[src/rtl/fifo_rd_ctrl.sv]
// fifo_rd_ctrl: drains one packet from the selected show-ahead FIFO into a
// registered valid/ready output stage.
//   glb_clk, glb_areset_n       : clock, async active-low reset
//   fifo_sel_res_final          : [7]=valid, [6:0]=FIFO index
//   fifo_empty/rd_data/rd_eop   : per-FIFO show-ahead head state
//   fifo_rd_en                  : one-hot pop strobe
//   out_data/out_valid/out_eop  : registered output word, out_ready accepts
//   pkt_busy/pkt_done/pkt_err   : packet status
module fifo_rd_ctrl #(
  parameter int PORT_NUM = 14,
  parameter int DATA_W   = 32,
  parameter int MAX_LEN  = 256
) (
  input  logic                       glb_clk,
  input  logic                       glb_areset_n,
  input  logic [7:0]                 fifo_sel_res_final,
  input  logic [PORT_NUM-1:0]        fifo_empty,
  input  logic [PORT_NUM*DATA_W-1:0] fifo_rd_data,
  input  logic [PORT_NUM-1:0]        fifo_rd_eop,
  output logic [PORT_NUM-1:0]        fifo_rd_en,
  output logic [DATA_W-1:0]          out_data,
  output logic                       out_valid,
  output logic                       out_eop,
  input  logic                       out_ready,
  output logic                       pkt_busy,
  output logic                       pkt_done,
  output logic                       pkt_err
);

  localparam int IDX_W = (PORT_NUM > 1) ? $clog2(PORT_NUM) : 1;
  localparam int CNT_W = $clog2(MAX_LEN) + 1;
  localparam logic [7:0] PORT_LIM = 8'(PORT_NUM);
  localparam logic [CNT_W-1:0] LAST_CNT = CNT_W'(MAX_LEN - 1);

  typedef enum logic [1:0] {
    IDLE = 2'd0,
    XFER = 2'd1,
    DONE = 2'd2
  } state_t;

  state_t            state;
  state_t            state_nxt;
  logic [IDX_W-1:0]  cur_idx;
  logic [CNT_W-1:0]  word_cnt;

  logic              sel_in_range;
  logic              sel_take;
  logic              sel_bad;
  logic              head_empty;
  logic              head_eop;
  logic [DATA_W-1:0] head_data;
  logic              pop;
  logic              last_word;
  logic              pkt_end;

  assign sel_in_range = {1'b0, fifo_sel_res_final[6:0]} < PORT_LIM;
  assign sel_take = (state == IDLE) && fifo_sel_res_final[7]
                    && sel_in_range;
  assign sel_bad  = (state == IDLE) && fifo_sel_res_final[7]
                    && !sel_in_range;

  always_comb begin
    head_empty = 1'b1;
    head_eop   = 1'b0;
    head_data  = '0;
    for (int i = 0; i < PORT_NUM; i++) begin
      if (cur_idx == IDX_W'(i)) begin
        head_empty = fifo_empty[i];
        head_eop   = fifo_rd_eop[i];
        head_data  = fifo_rd_data[i*DATA_W +: DATA_W];
      end
    end
  end

  // Pop only when the output register is free or draining this cycle.
  assign pop = (state == XFER) && !head_empty
               && (!out_valid || out_ready);
  assign last_word = (word_cnt == LAST_CNT);
  assign pkt_end = pop && (head_eop || last_word);

  always_comb begin
    fifo_rd_en = '0;
    for (int i = 0; i < PORT_NUM; i++) begin
      fifo_rd_en[i] = pop && (cur_idx == IDX_W'(i));
    end
  end

  always_comb begin
    state_nxt = state;
    unique case (state)
      IDLE:    if (sel_take) state_nxt = XFER;
      XFER:    if (pkt_end) state_nxt = DONE;
      DONE:    state_nxt = IDLE;
      default: state_nxt = IDLE;
    endcase
  end

  assign pkt_busy = (state != IDLE);

  always_ff @(posedge glb_clk or negedge glb_areset_n) begin
    if (!glb_areset_n) begin
      state     <= IDLE;
      cur_idx   <= '0;
      word_cnt  <= '0;
      out_data  <= '0;
      out_valid <= 1'b0;
      out_eop   <= 1'b0;
      pkt_done  <= 1'b0;
      pkt_err   <= 1'b0;
    end else begin
      state <= state_nxt;
      if (sel_take) cur_idx <= fifo_sel_res_final[IDX_W-1:0];
      if (pkt_end) word_cnt <= '0;
      else if (pop) word_cnt <= word_cnt + 1'b1;
      if (pop) begin
        out_data  <= head_data;
        out_eop   <= head_eop || last_word;
        out_valid <= 1'b1;
      end else if (out_ready) begin
        out_valid <= 1'b0;
      end
      pkt_done <= pkt_end;
      // Overrun truncates the packet: flagged as error and as done.
      pkt_err  <= sel_bad || (pop && last_word && !head_eop);
    end
  end

endmodule

[config.mk]
export PLATFORM = asap7
export DESIGN_NAME = fifo_rd_ctrl
export DESIGN_NICKNAME = d
export VERILOG_FILES = /design/src/rtl/fifo_rd_ctrl.sv
export SDC_FILE = /design/constraint.sdc
export NUM_CORES = 1
export LEC_CHECK = 0
export ABC_AREA = 1
export BUFFER_PORTS_ARGS = -buffer_cell BUFx4_ASAP7_75t_R
export CORE_AREA = 1.5 1.5 17 17.2
export CORNER = TC
export CTS_CLUSTER_DIAMETER = 30
export DETAILED_ROUTE_END_ITERATION = 12
export DIE_AREA = 0 0 18.5 18.7
export PLACE_DENSITY = 0.79
export RECOVER_POWER = 100
export SLEW_MARGIN = 20
export SYNTH_ARGS = -nofsm -noshare
export SYNTH_HDL_FRONTEND = slang
export SYNTH_SLANG_ARGS = --single-unit
[constraint.sdc]
# times in ps, capacitances in fF
create_clock -name glb_clk -period 530 [get_ports glb_clk]
set_input_delay 26.5 -clock glb_clk [delete_from_list [all_inputs] [get_ports glb_clk]]
set_output_delay 26.5 -clock glb_clk [all_outputs]
set_load 1 [all_outputs]
* Word level (Yosys, flattened, before mapping) *
Index checks and enable logic that the tools add are counted.

word-level totals
  output and inout port bits = 51
  latch bits = 0
  input bits = 487
  word-level logic and storage cells = 111
  bits in read-only memories = 0
  register bits after elaboration = 51
  memories = 0
  RAM bits = 0

operators by class
  divide/modulo/power cells = 0
  order comparisons = 1
  reductions and logical operators = 35
  shift-type cells = 0
  $mul = 0
  multiplexer cells = 49
  bitwise gates (word level) = 0
  equal/unequal tests = 17
  $add $sub $neg = 1

operators by type and width
  operator                                                     number
  two-way mux 32 bit                                           14
  two-way mux 1 bit                                            30
  equality test 4 bit (second input constant)                  6
  logical AND 1 bit                                            22
  two-way mux 9 bit                                            2
  equality test 4 x 3 -> 1 bit (second input constant)         4
  adder 9 x 1 -> 9 bit (second input constant)                 1
  equality test 9 x 8 -> 1 bit (second input constant)         1
  equality test 4 x 2 -> 1 bit (second input constant)         2
  less-than comparator 7 x 4 -> 1 bit (second input constant)  1
  nonzero test 2 bit                                           3
  equality test 4 x 1 -> 1 bit (second input constant)         1
  zero test 1 bit                                              4
  zero test 4 bit                                              1
  two-way mux 2 bit                                            2
  inequality test 2 bit (second input constant)                2
  one-hot mux 2 bit (2 select lines)                           1
  logical OR 1 bit                                             3
  equality test 2 x 1 -> 1 bit (second input constant)         1
  zero test 2 bit                                              1
  AND reduction 2 bit                                          1

* Logic depth before layout (Yosys ltp) *
Gate-level depths: netlist of the first run.

  depth in word-level cells = 21
  mapped depth = 15
  gate-level depth less buffers = 14

* Least setup slack after synthesis of the first run *
Ideal clock, no wire load.

  path kind = flip-flop to flip-flop
  from = reg cur_idx[0]
  to = reg word_cnt[8]
  slack = 177.0 ps
  setup time = 25.2 ps
  path buffers = 2
  stages on the path, launching flop included = 12
  data required time = 504.8 ps
  arrival = 327.9 ps
  period minus slack after synthesis = 353.0 ps
  path through = DFFASRHQNx1 BUFx3 INVx3 NAND2x2 OR3x1 INVx1 AO221x1 INVx1 OAI21x1 BUFx3 NOR2x2 NOR3x1

on the way
  word-level cells in the longest chain between the ends = 20
  elaborated cells between the ends (all ways) = 49
  those cells by class = eq/ne (13); mux (29); reduce/logical (7)

ends and longest elaborated chain
  item                                                            line  source
  from (decl)                                                     43    logic [IDX_W-1:0] cur_idx;
  from (signal assigned)                                          112   if (sel_take) cur_idx <= fifo_sel_res_final[IDX_W-1:0];
  zero test 4 bit                                                 67    if (cur_idx == IDX_W'(i)) begin
  two-way mux 1 bit (14 in series)                                67
  zero test 1 bit                                                 76    assign pop = (state == XFER) && !head_empty
  logical AND 1 bit                                               76
  logical AND 1 bit                                               77    && (!out_valid || out_ready);
  logical AND 1 bit                                               79    assign pkt_end = pop && (head_eop || last_word);
  two-way mux 9 bit / nonzero test 2 bit (equally long branches)  n/a
  to (signal assigned)                                            114   else if (pop) word_cnt <= word_cnt + 1'b1;
  to (decl)                                                       44    logic [CNT_W-1:0] word_cnt;

Parallel ways exist; a longest one is shown, timed or not.
A chain may end at the register's enable or synchronous reset.

* Final worst setup path of the first run *
  from = reg cur_idx[2]
  to = out fifo_rd_en[6]

on the way
  word-level cells in the longest chain between the ends = 19
  elaborated cells between the ends (all ways) = 32
  those cells by class = eq/ne (13); mux (14); reduce/logical (5)

ends and longest elaborated chain
  item                              line  source
  zero test 4 bit                   67
  two-way mux 1 bit (14 in series)  67
  zero test 1 bit                   76
  logical AND 1 bit                 76
  logical AND 1 bit                 77
  logical AND 1 bit *               84    fifo_rd_en[i] = pop && (cur_idx == IDX_W'(i));
  to (decl)                         20    output logic [PORT_NUM-1:0] fifo_rd_en,

Mark *: on every way between the ends. The rest lies on a longest branch, timed or not.

==> results of run 1 <==
Yosys cell counts, types with 6 or more instances:
cell type    count
AO221x1         55
OA22x2           6
AND4x1          29
DFFASRHQNx1     51
NAND3x1         11
OAI22x1         27
AO21x1          47
AOI22x1         16
AND3x1         117
OR3x1           27
INVx1           90
NOR2x1          96
INVx2            7
AOI21x1         52
NAND2x1        134
AND2x2          12
OAI21x1         11
BUFx2           58
BUFx3           10
NOR3x1          10
AO32x1           7
worst register-to-register path, stage delays in order, from the launching register on:
cell and delay [ps]:
DFFASRHQNx1 103, INVx2 25, NAND2x1 17, NOR2x1 48, AOI22x1 32, NAND2x1 16
NOR3x1 15, AOI21x1 12, OAI21x1 53, BUFx2 90, NOR2x1 40, AOI21x1 16
how the worst max path moves through the flow:
stage,start,end,depth (start not counted)
global placement,cur_idx[0],out_eop,9
finish,cur_idx[2],fifo_rd_en[6],8
floorplan,cur_idx[0],word_cnt[8],11
global route,cur_idx[2],fifo_rd_en[6],8
detailed placement,cur_idx[0],out_eop,9
CTS,cur_idx[0],fifo_rd_en[6],11
metal layers:
metal  GRT usage [%]  share of wire, %  vias up
M7                 0                 0        -
M6             0.318              0.21        8
M5              10.6                12        8
M4              11.7                19      328
M3              26.8                40     1148
M2              30.7                30     5794
M1                 -                 -     4222
final cells by class:
cell class	count	area, um2	area share (%)
clock buffers	5	0.510	0.323
clock inverters	3	0.292	0.185
tie cells	51	2.23	1.41
well taps	114	3.32	2.10
repair buffers	568	57.6	36.4
multi-input cells	679	70.3	44.5
inverters	98	4.43	2.81
flip-flops and latches	51	19.3	12.2
timing repair:
| item | CTS | global route |
|---|---|---|
| hold buffers | 4 | 1 |
| hold endpoints to repair | 52 | 1 |
| resized for setup | 0 | 0 |
| setup buffers | 0 | 4 |
| setup endpoints to repair | 0 | 12 |
sequential cells by signal (all words and copies together), names as in the netlist:
register / count
out_eop: 1
out_data: 32
out_valid: 1
word_cnt: 9
state: 2
pkt_done: 1
cur_idx: 4
pkt_err: 1
cells by family after synthesis:
group | synth area share (%)
and+or+nand+nor | 42.6
AOI/OAI and AO/OA | 27.9
DFF | 19.5
xor gates and xnor gates | 0.161
buffers and inverters | 9.82
other | 0.0440
power breakdown:
group          switching (W)  leakage, nW  internal [W]
combinational       0.000678          137      0.000511
clock              0.0000420        0.955     0.0000205
sequential         0.0000252         8.92      0.000185
through the flow:
stage          power [W]  instances
5_1_grt          0.00151       1569
4_1_cts          0.00144       1563
3_3_place_gp     0.00138       1551
3_5_place_dp     0.00138       1551
6_report         0.00146       1569
2_1_floorplan    0.00108        948
==> metrics.txt, run 1 <==
Slowest cell on crit path=DFFASRHQNx1; Initial Utilization=41.8%; Critical Path Fanout Max=33; via count=11500; Unique masters post-synth=32; Inserted Diodes=0; Crit path top cell by count=NOR2x1; pwr/cell area=9250 nW/um2; Critical Path AT=484 ps; area share of the largest cell type after synthesis=19.5%; hold endpoint=cur_idx[2]; Syn Area/Cell=0.111 um2; CTS max path bufs=2; Placed Instance Area=approximately 160 um2; leak pwr=146 nW; worst hold path cell count=3; final instance area=158 um2; CTS tree=done; most frequent cells in the layout=BUFx4, NAND2x1, AND3x1; synthesized area=99.3 um2; DP HPWL=about 4.1 mm; GRT overflow=0; synthesis-to-layout area growth=59.0%; Die H=18.7 um; Core Rows=57; worst path required time=503 ps; final net count=about 1900; slowest stage delay, CP=~95 ps; Finished Core Util=between 60% and 70%; fin crit period=510 ps; synthesized instance count=898; status=complete, no violations; Max VDD drop=0.00394 V; Die W=18.5 um; most common cell after layout, fill and taps aside=BUFx4; Crit Path Category=reg2out; DR WL M4=923 um; Post-DRT Antenna Nets=0; CTS H-tree depth=2; leading area contributor after synthesis=DFFASRHQNx1; RR Endpoint=out_data[2]; crit share post-route=96.2%; delay-heaviest family, CP=buffers and inverters; drt drc=0; max-cap violation count=0; Final Hold Fails=0; M2 wire length=between 1 and 1.5 mm; M3 routed WL=roughly 1.9 mm; Initial DRT Pass Iterations=6; relative slew slack=27.9%; Slew Limit Fails=0; crit path cell chain=INVx2, NAND2x2, NOR2x1, BUFx2, INVx1, BUFx3, NOR2x1, BUFx4; Setup crit start kind=register; IO Pins=538; Tot GR Track Use=between 10% and 20%; vias in the first global route=10900; slack of the worst reg-to-reg path=roughly 42 ps; Final Hold Slack=2.71 ps; WL per Instance=around 3.1 um; Final Skew=5.69 ps; dpl ws=57.6 ps; Achievable Freq=1.96 GHz; first-pass GRT wire length=6.70 mm; unrepaired setup endpoints after global routing=false; FF-to-FF path depth=11; Port Buffers=537; # clock sinks=51; Worst Slack Setup Final=19.9 ps; via density per instance=~7.3; TritonCTS buffer count=5; share of layout cells above drive strength 1=between 40 and 50%; Die ar.=346 um2; WL final=4.85 mm; Skew-Pair Late Insertion Delay=around 63 ps; total core area=~240 um2; HP Start=fifo_sel_res_final[2]; ys async rst share=100%; TNS Setup=0 ps; GP Congestion=0.649; Clock transition at path regs=33 ps; worst hold path class=in2reg; crit end category=output port; CP bufs+invs=5; synthesized flop and latch total=51; synth warn=1; ys flop type=DFFASRHQNx1; worst r2r src=cur_idx[3]; largest net degree at the start of global routing=61; fill count=1389; Starting DRT DRC Count=414; Final setup viols=0; Worst-Margin Slew=231 ps; top post-synthesis cells by area=DFFASRHQNx1, NAND2x1, AND3x1, NOR2x1, AO221x1; register area share after synthesis=19.5%; CTS root buf=BUFx4
Power figures use the tool's default switching activity.
==> run 2: changes to the inputs <==
--- a/config.mk
+++ b/config.mk
@@ -9,11 +9,11 @@
 export BUFFER_PORTS_ARGS = -buffer_cell BUFx4_ASAP7_75t_R
 export CORE_AREA = 1.5 1.5 17 17.2
 export CORNER = TC
-export CTS_CLUSTER_DIAMETER = 30
+export CTS_CLUSTER_DIAMETER = 15
 export DETAILED_ROUTE_END_ITERATION = 12
 export DIE_AREA = 0 0 18.5 18.7
 export PLACE_DENSITY = 0.79
-export RECOVER_POWER = 100
+export RECOVER_POWER = 25
 export SLEW_MARGIN = 20
 export SYNTH_ARGS = -nofsm -noshare
 export SYNTH_HDL_FRONTEND = slang
==> metrics.txt, run 2 (same netlist as run 1, synthesis figures left out) <==
status=complete, no violations; Reg with most FFs=out_data; delay-heaviest family, CP=simple AND/OR/NAND/NOR gates; drt drc=0 (unchanged); Clock transition at path regs=32 ps (about the same); total core area=238 um2 (unchanged); unrepaired setup endpoints after global routing=false; worst hold path class=in2reg; CTS root buf=BUFx4; Worst Setup SP=cur_idx[3]; GRT overflow=0 (unchanged); # clock sinks=51 (unchanged); Core Rows=57 (unchanged); Die ar.=346 um2 (unchanged); Final Skew=5.02 ps (-0.669 ps); Crit Path Category=reg2out; crit end category=output port; Largest regs=out_data (32), word_cnt (9), cur_idx (4); max-cap violation count=0 (unchanged); Die W=18.5 um (unchanged); Slew Limit Fails=0 (unchanged); final instance area=158 um2 (+0.13%); GP Congestion=0.649 (unchanged); M2 wire length=1.42 mm (-0.84%); most common cell after layout, fill and taps aside=BUFx4; Clock power frac=4.2% (about the same); largest net degree at the start of global routing=61 (unchanged); most frequent cells in the layout=BUFx4, NAND2x1, AND3x1; P_sw=0.000745 W (about the same); Setup crit start kind=register; Seq pwr share=14.4% (about the same); Worst-Margin Slew=233 ps (+2.50 ps); Critical Path AT=482 ps (-2 ps); CP Depth=11 (+3); worst r2r src=cur_idx[3]; RR Endpoint=out_eop; fill count=1382 (-0.50%); M3 routed WL=1.91 mm (-0.52%); pwr/cell area=9250 nW/um2 (about the same); DP HPWL=4.11 mm (unchanged); DR WL M4=938 um (+1.6%); relative slew slack=27.2% (-0.78 points); IO Pins=538 (unchanged); Skew-Pair Late Insertion Delay=62 ps (about the same); Final setup viols=0 (unchanged); TritonCTS buffer count=5 (unchanged); worst path required time=503 ps (about the same); Initial DRT Pass Iterations=7 (+1); leak pwr=147 nW (+0.42%); slack of the worst reg-to-reg path=74 ps (+31 ps); Layout Cells excl Fill=1569 (unchanged); Achievable Freq=1.97 GHz (+0.29%); WL final=4.84 mm (-0.10%); Final Hold Slack=3.88 ps (+1.17 ps); combinational share of power=81.4% (about the same); via count=11500 (-0.36%); CTS H-tree depth=2 (unchanged); Tot GR Track Use=16.0% (unchanged); Slowest cell on crit path=DFFASRHQNx1; Critical Path Fanout Max=12 (-64%); Max VDD drop=0.00394 V (about the same); Final Hold Fails=0 (unchanged); via density per instance=7.31 (-0.36%); CTS tree=done; Placed Cells=1551 (unchanged); fin crit period=509 ps (-1.50 ps); Port Buffers=537 (unchanged); CP bufs+invs=3 (-2); final net count=1941 (unchanged); crit path cell chain=INVx2, NAND2x1, NOR2x1, AOI22x1, NAND2x1, NOR3x1, AOI21x1, OAI21x1, BUFx6f, NOR2x1, BUFx4; Critical Path Sink=fifo_rd_en[6]; crit share post-route=96.0% (-0.28 points); Die H=18.7 um (unchanged); first-pass GRT wire length=6.70 mm (unchanged); synthesis-to-layout area growth=59.2%; share of layout cells above drive strength 1=42.5% (+0.069 points); Inserted Diodes=0 (unchanged); max FFs per register=32 (unchanged); Cell Int Power=0.000719 W (+0.30%); WL per Instance=3.08 um (-0.10%); vias in the first global route=10900 (unchanged); Switching Share=50.9% (-0.071 points); Placed Instance Area=157 um2 (unchanged); Post-DRT Antenna Nets=0 (unchanged); Starting DRT DRC Count=401 (-3.1%); Initial Utilization=41.8% (unchanged); FF-to-FF path depth=9 (-2); CTS max path bufs=2 (unchanged); post_cts resized=0 (unchanged); slowest stage delay, CP=102 ps (+7 ps); TNS Setup=0 ps (unchanged)
==> run 2: final cells by class <==
| class | count | area, um2 | area share, % |
|---|---|---|---|
| Multi-Input combinational cell | 679 | 70.3 | 44.4 |
| Timing Repair Buffer | 568 | 57.8 | 36.5 |
| Sequential cell | 51 | 19.3 | 12.2 |
| Inverter | 98 | 4.45 | 2.81 |
| Tap cell | 114 | 3.32 | 2.10 |
| Tie cell | 51 | 2.23 | 1.41 |
| Clock buffer | 5 | 0.510 | 0.323 |
| Clock inverter | 3 | 0.292 | 0.184 |
==> run 2: how the worst min path moves through the flow <==
stage                                from          end  depth (start not counted)
detailed placement           glb_areset_n  out_data[9]                          1
global route        fifo_sel_res_final[2]   cur_idx[2]                          3
global placement             glb_areset_n  out_data[5]                          1
CTS                 fifo_sel_res_final[2]   cur_idx[2]                          3
floorplan                    glb_areset_n   cur_idx[0]                          0
finish              fifo_sel_res_final[2]   cur_idx[2]                          3
==> run 2: worst reg2reg max path, stage by stage, from the launching register on <==
cell and delay, ps:
DFFASRHQNx1 102, INVx2 25, NAND2x1 17, NOR2x1 49, BUFx3 62, INVx1 32
OA21x2 30, AOI21x1 21, AOI21x1 62, OR2x2 41
==> run 2: power groups by stage <==
stage / Clock [W] / Combinational, W / Sequential [W]
3_5_place_dp: 0 / 0.00116 / 0.000222
4_1_cts: 0.0000624 / 0.00116 / 0.000218
2_1_floorplan: 0 / 0.000875 / 0.000205
6_report: 0.0000620 / 0.00119 / 0.000210
5_1_grt: 0.0000664 / 0.00123 / 0.000213
3_3_place_gp: 0 / 0.00115 / 0.000221
==> run 2: per-stage QoR <==
step / utilization [%] / setup WS, ps / total power, W
2_1_floorplan: - / 177 / 0.00108
3_3_place_gp: 65.9 / 70.7 / 0.00138
3_5_place_dp: 65.9 / 57.6 / 0.00138
4_1_cts: 66.3 / 7.03 / 0.00144
5_1_grt: 66.6 / 6.21 / 0.00151
6_report: 66.6 / 21.4 / 0.00146
==> run 2: layer usage <==
metal	share of wire, %	track usage [%]
M2	29	30.7
M3	39	26.8
M4	19	11.7
M5	12	10.6
M6	0.21	0.318
M7	0	0
==> run 2: what timing repair did <==
action                                  in CTS  in global routing
endpoints found under the hold margin       52                  1
endpoints found under the setup margin       0                 12
hold buffers                                 4                  1
setup buffers                                0                  4
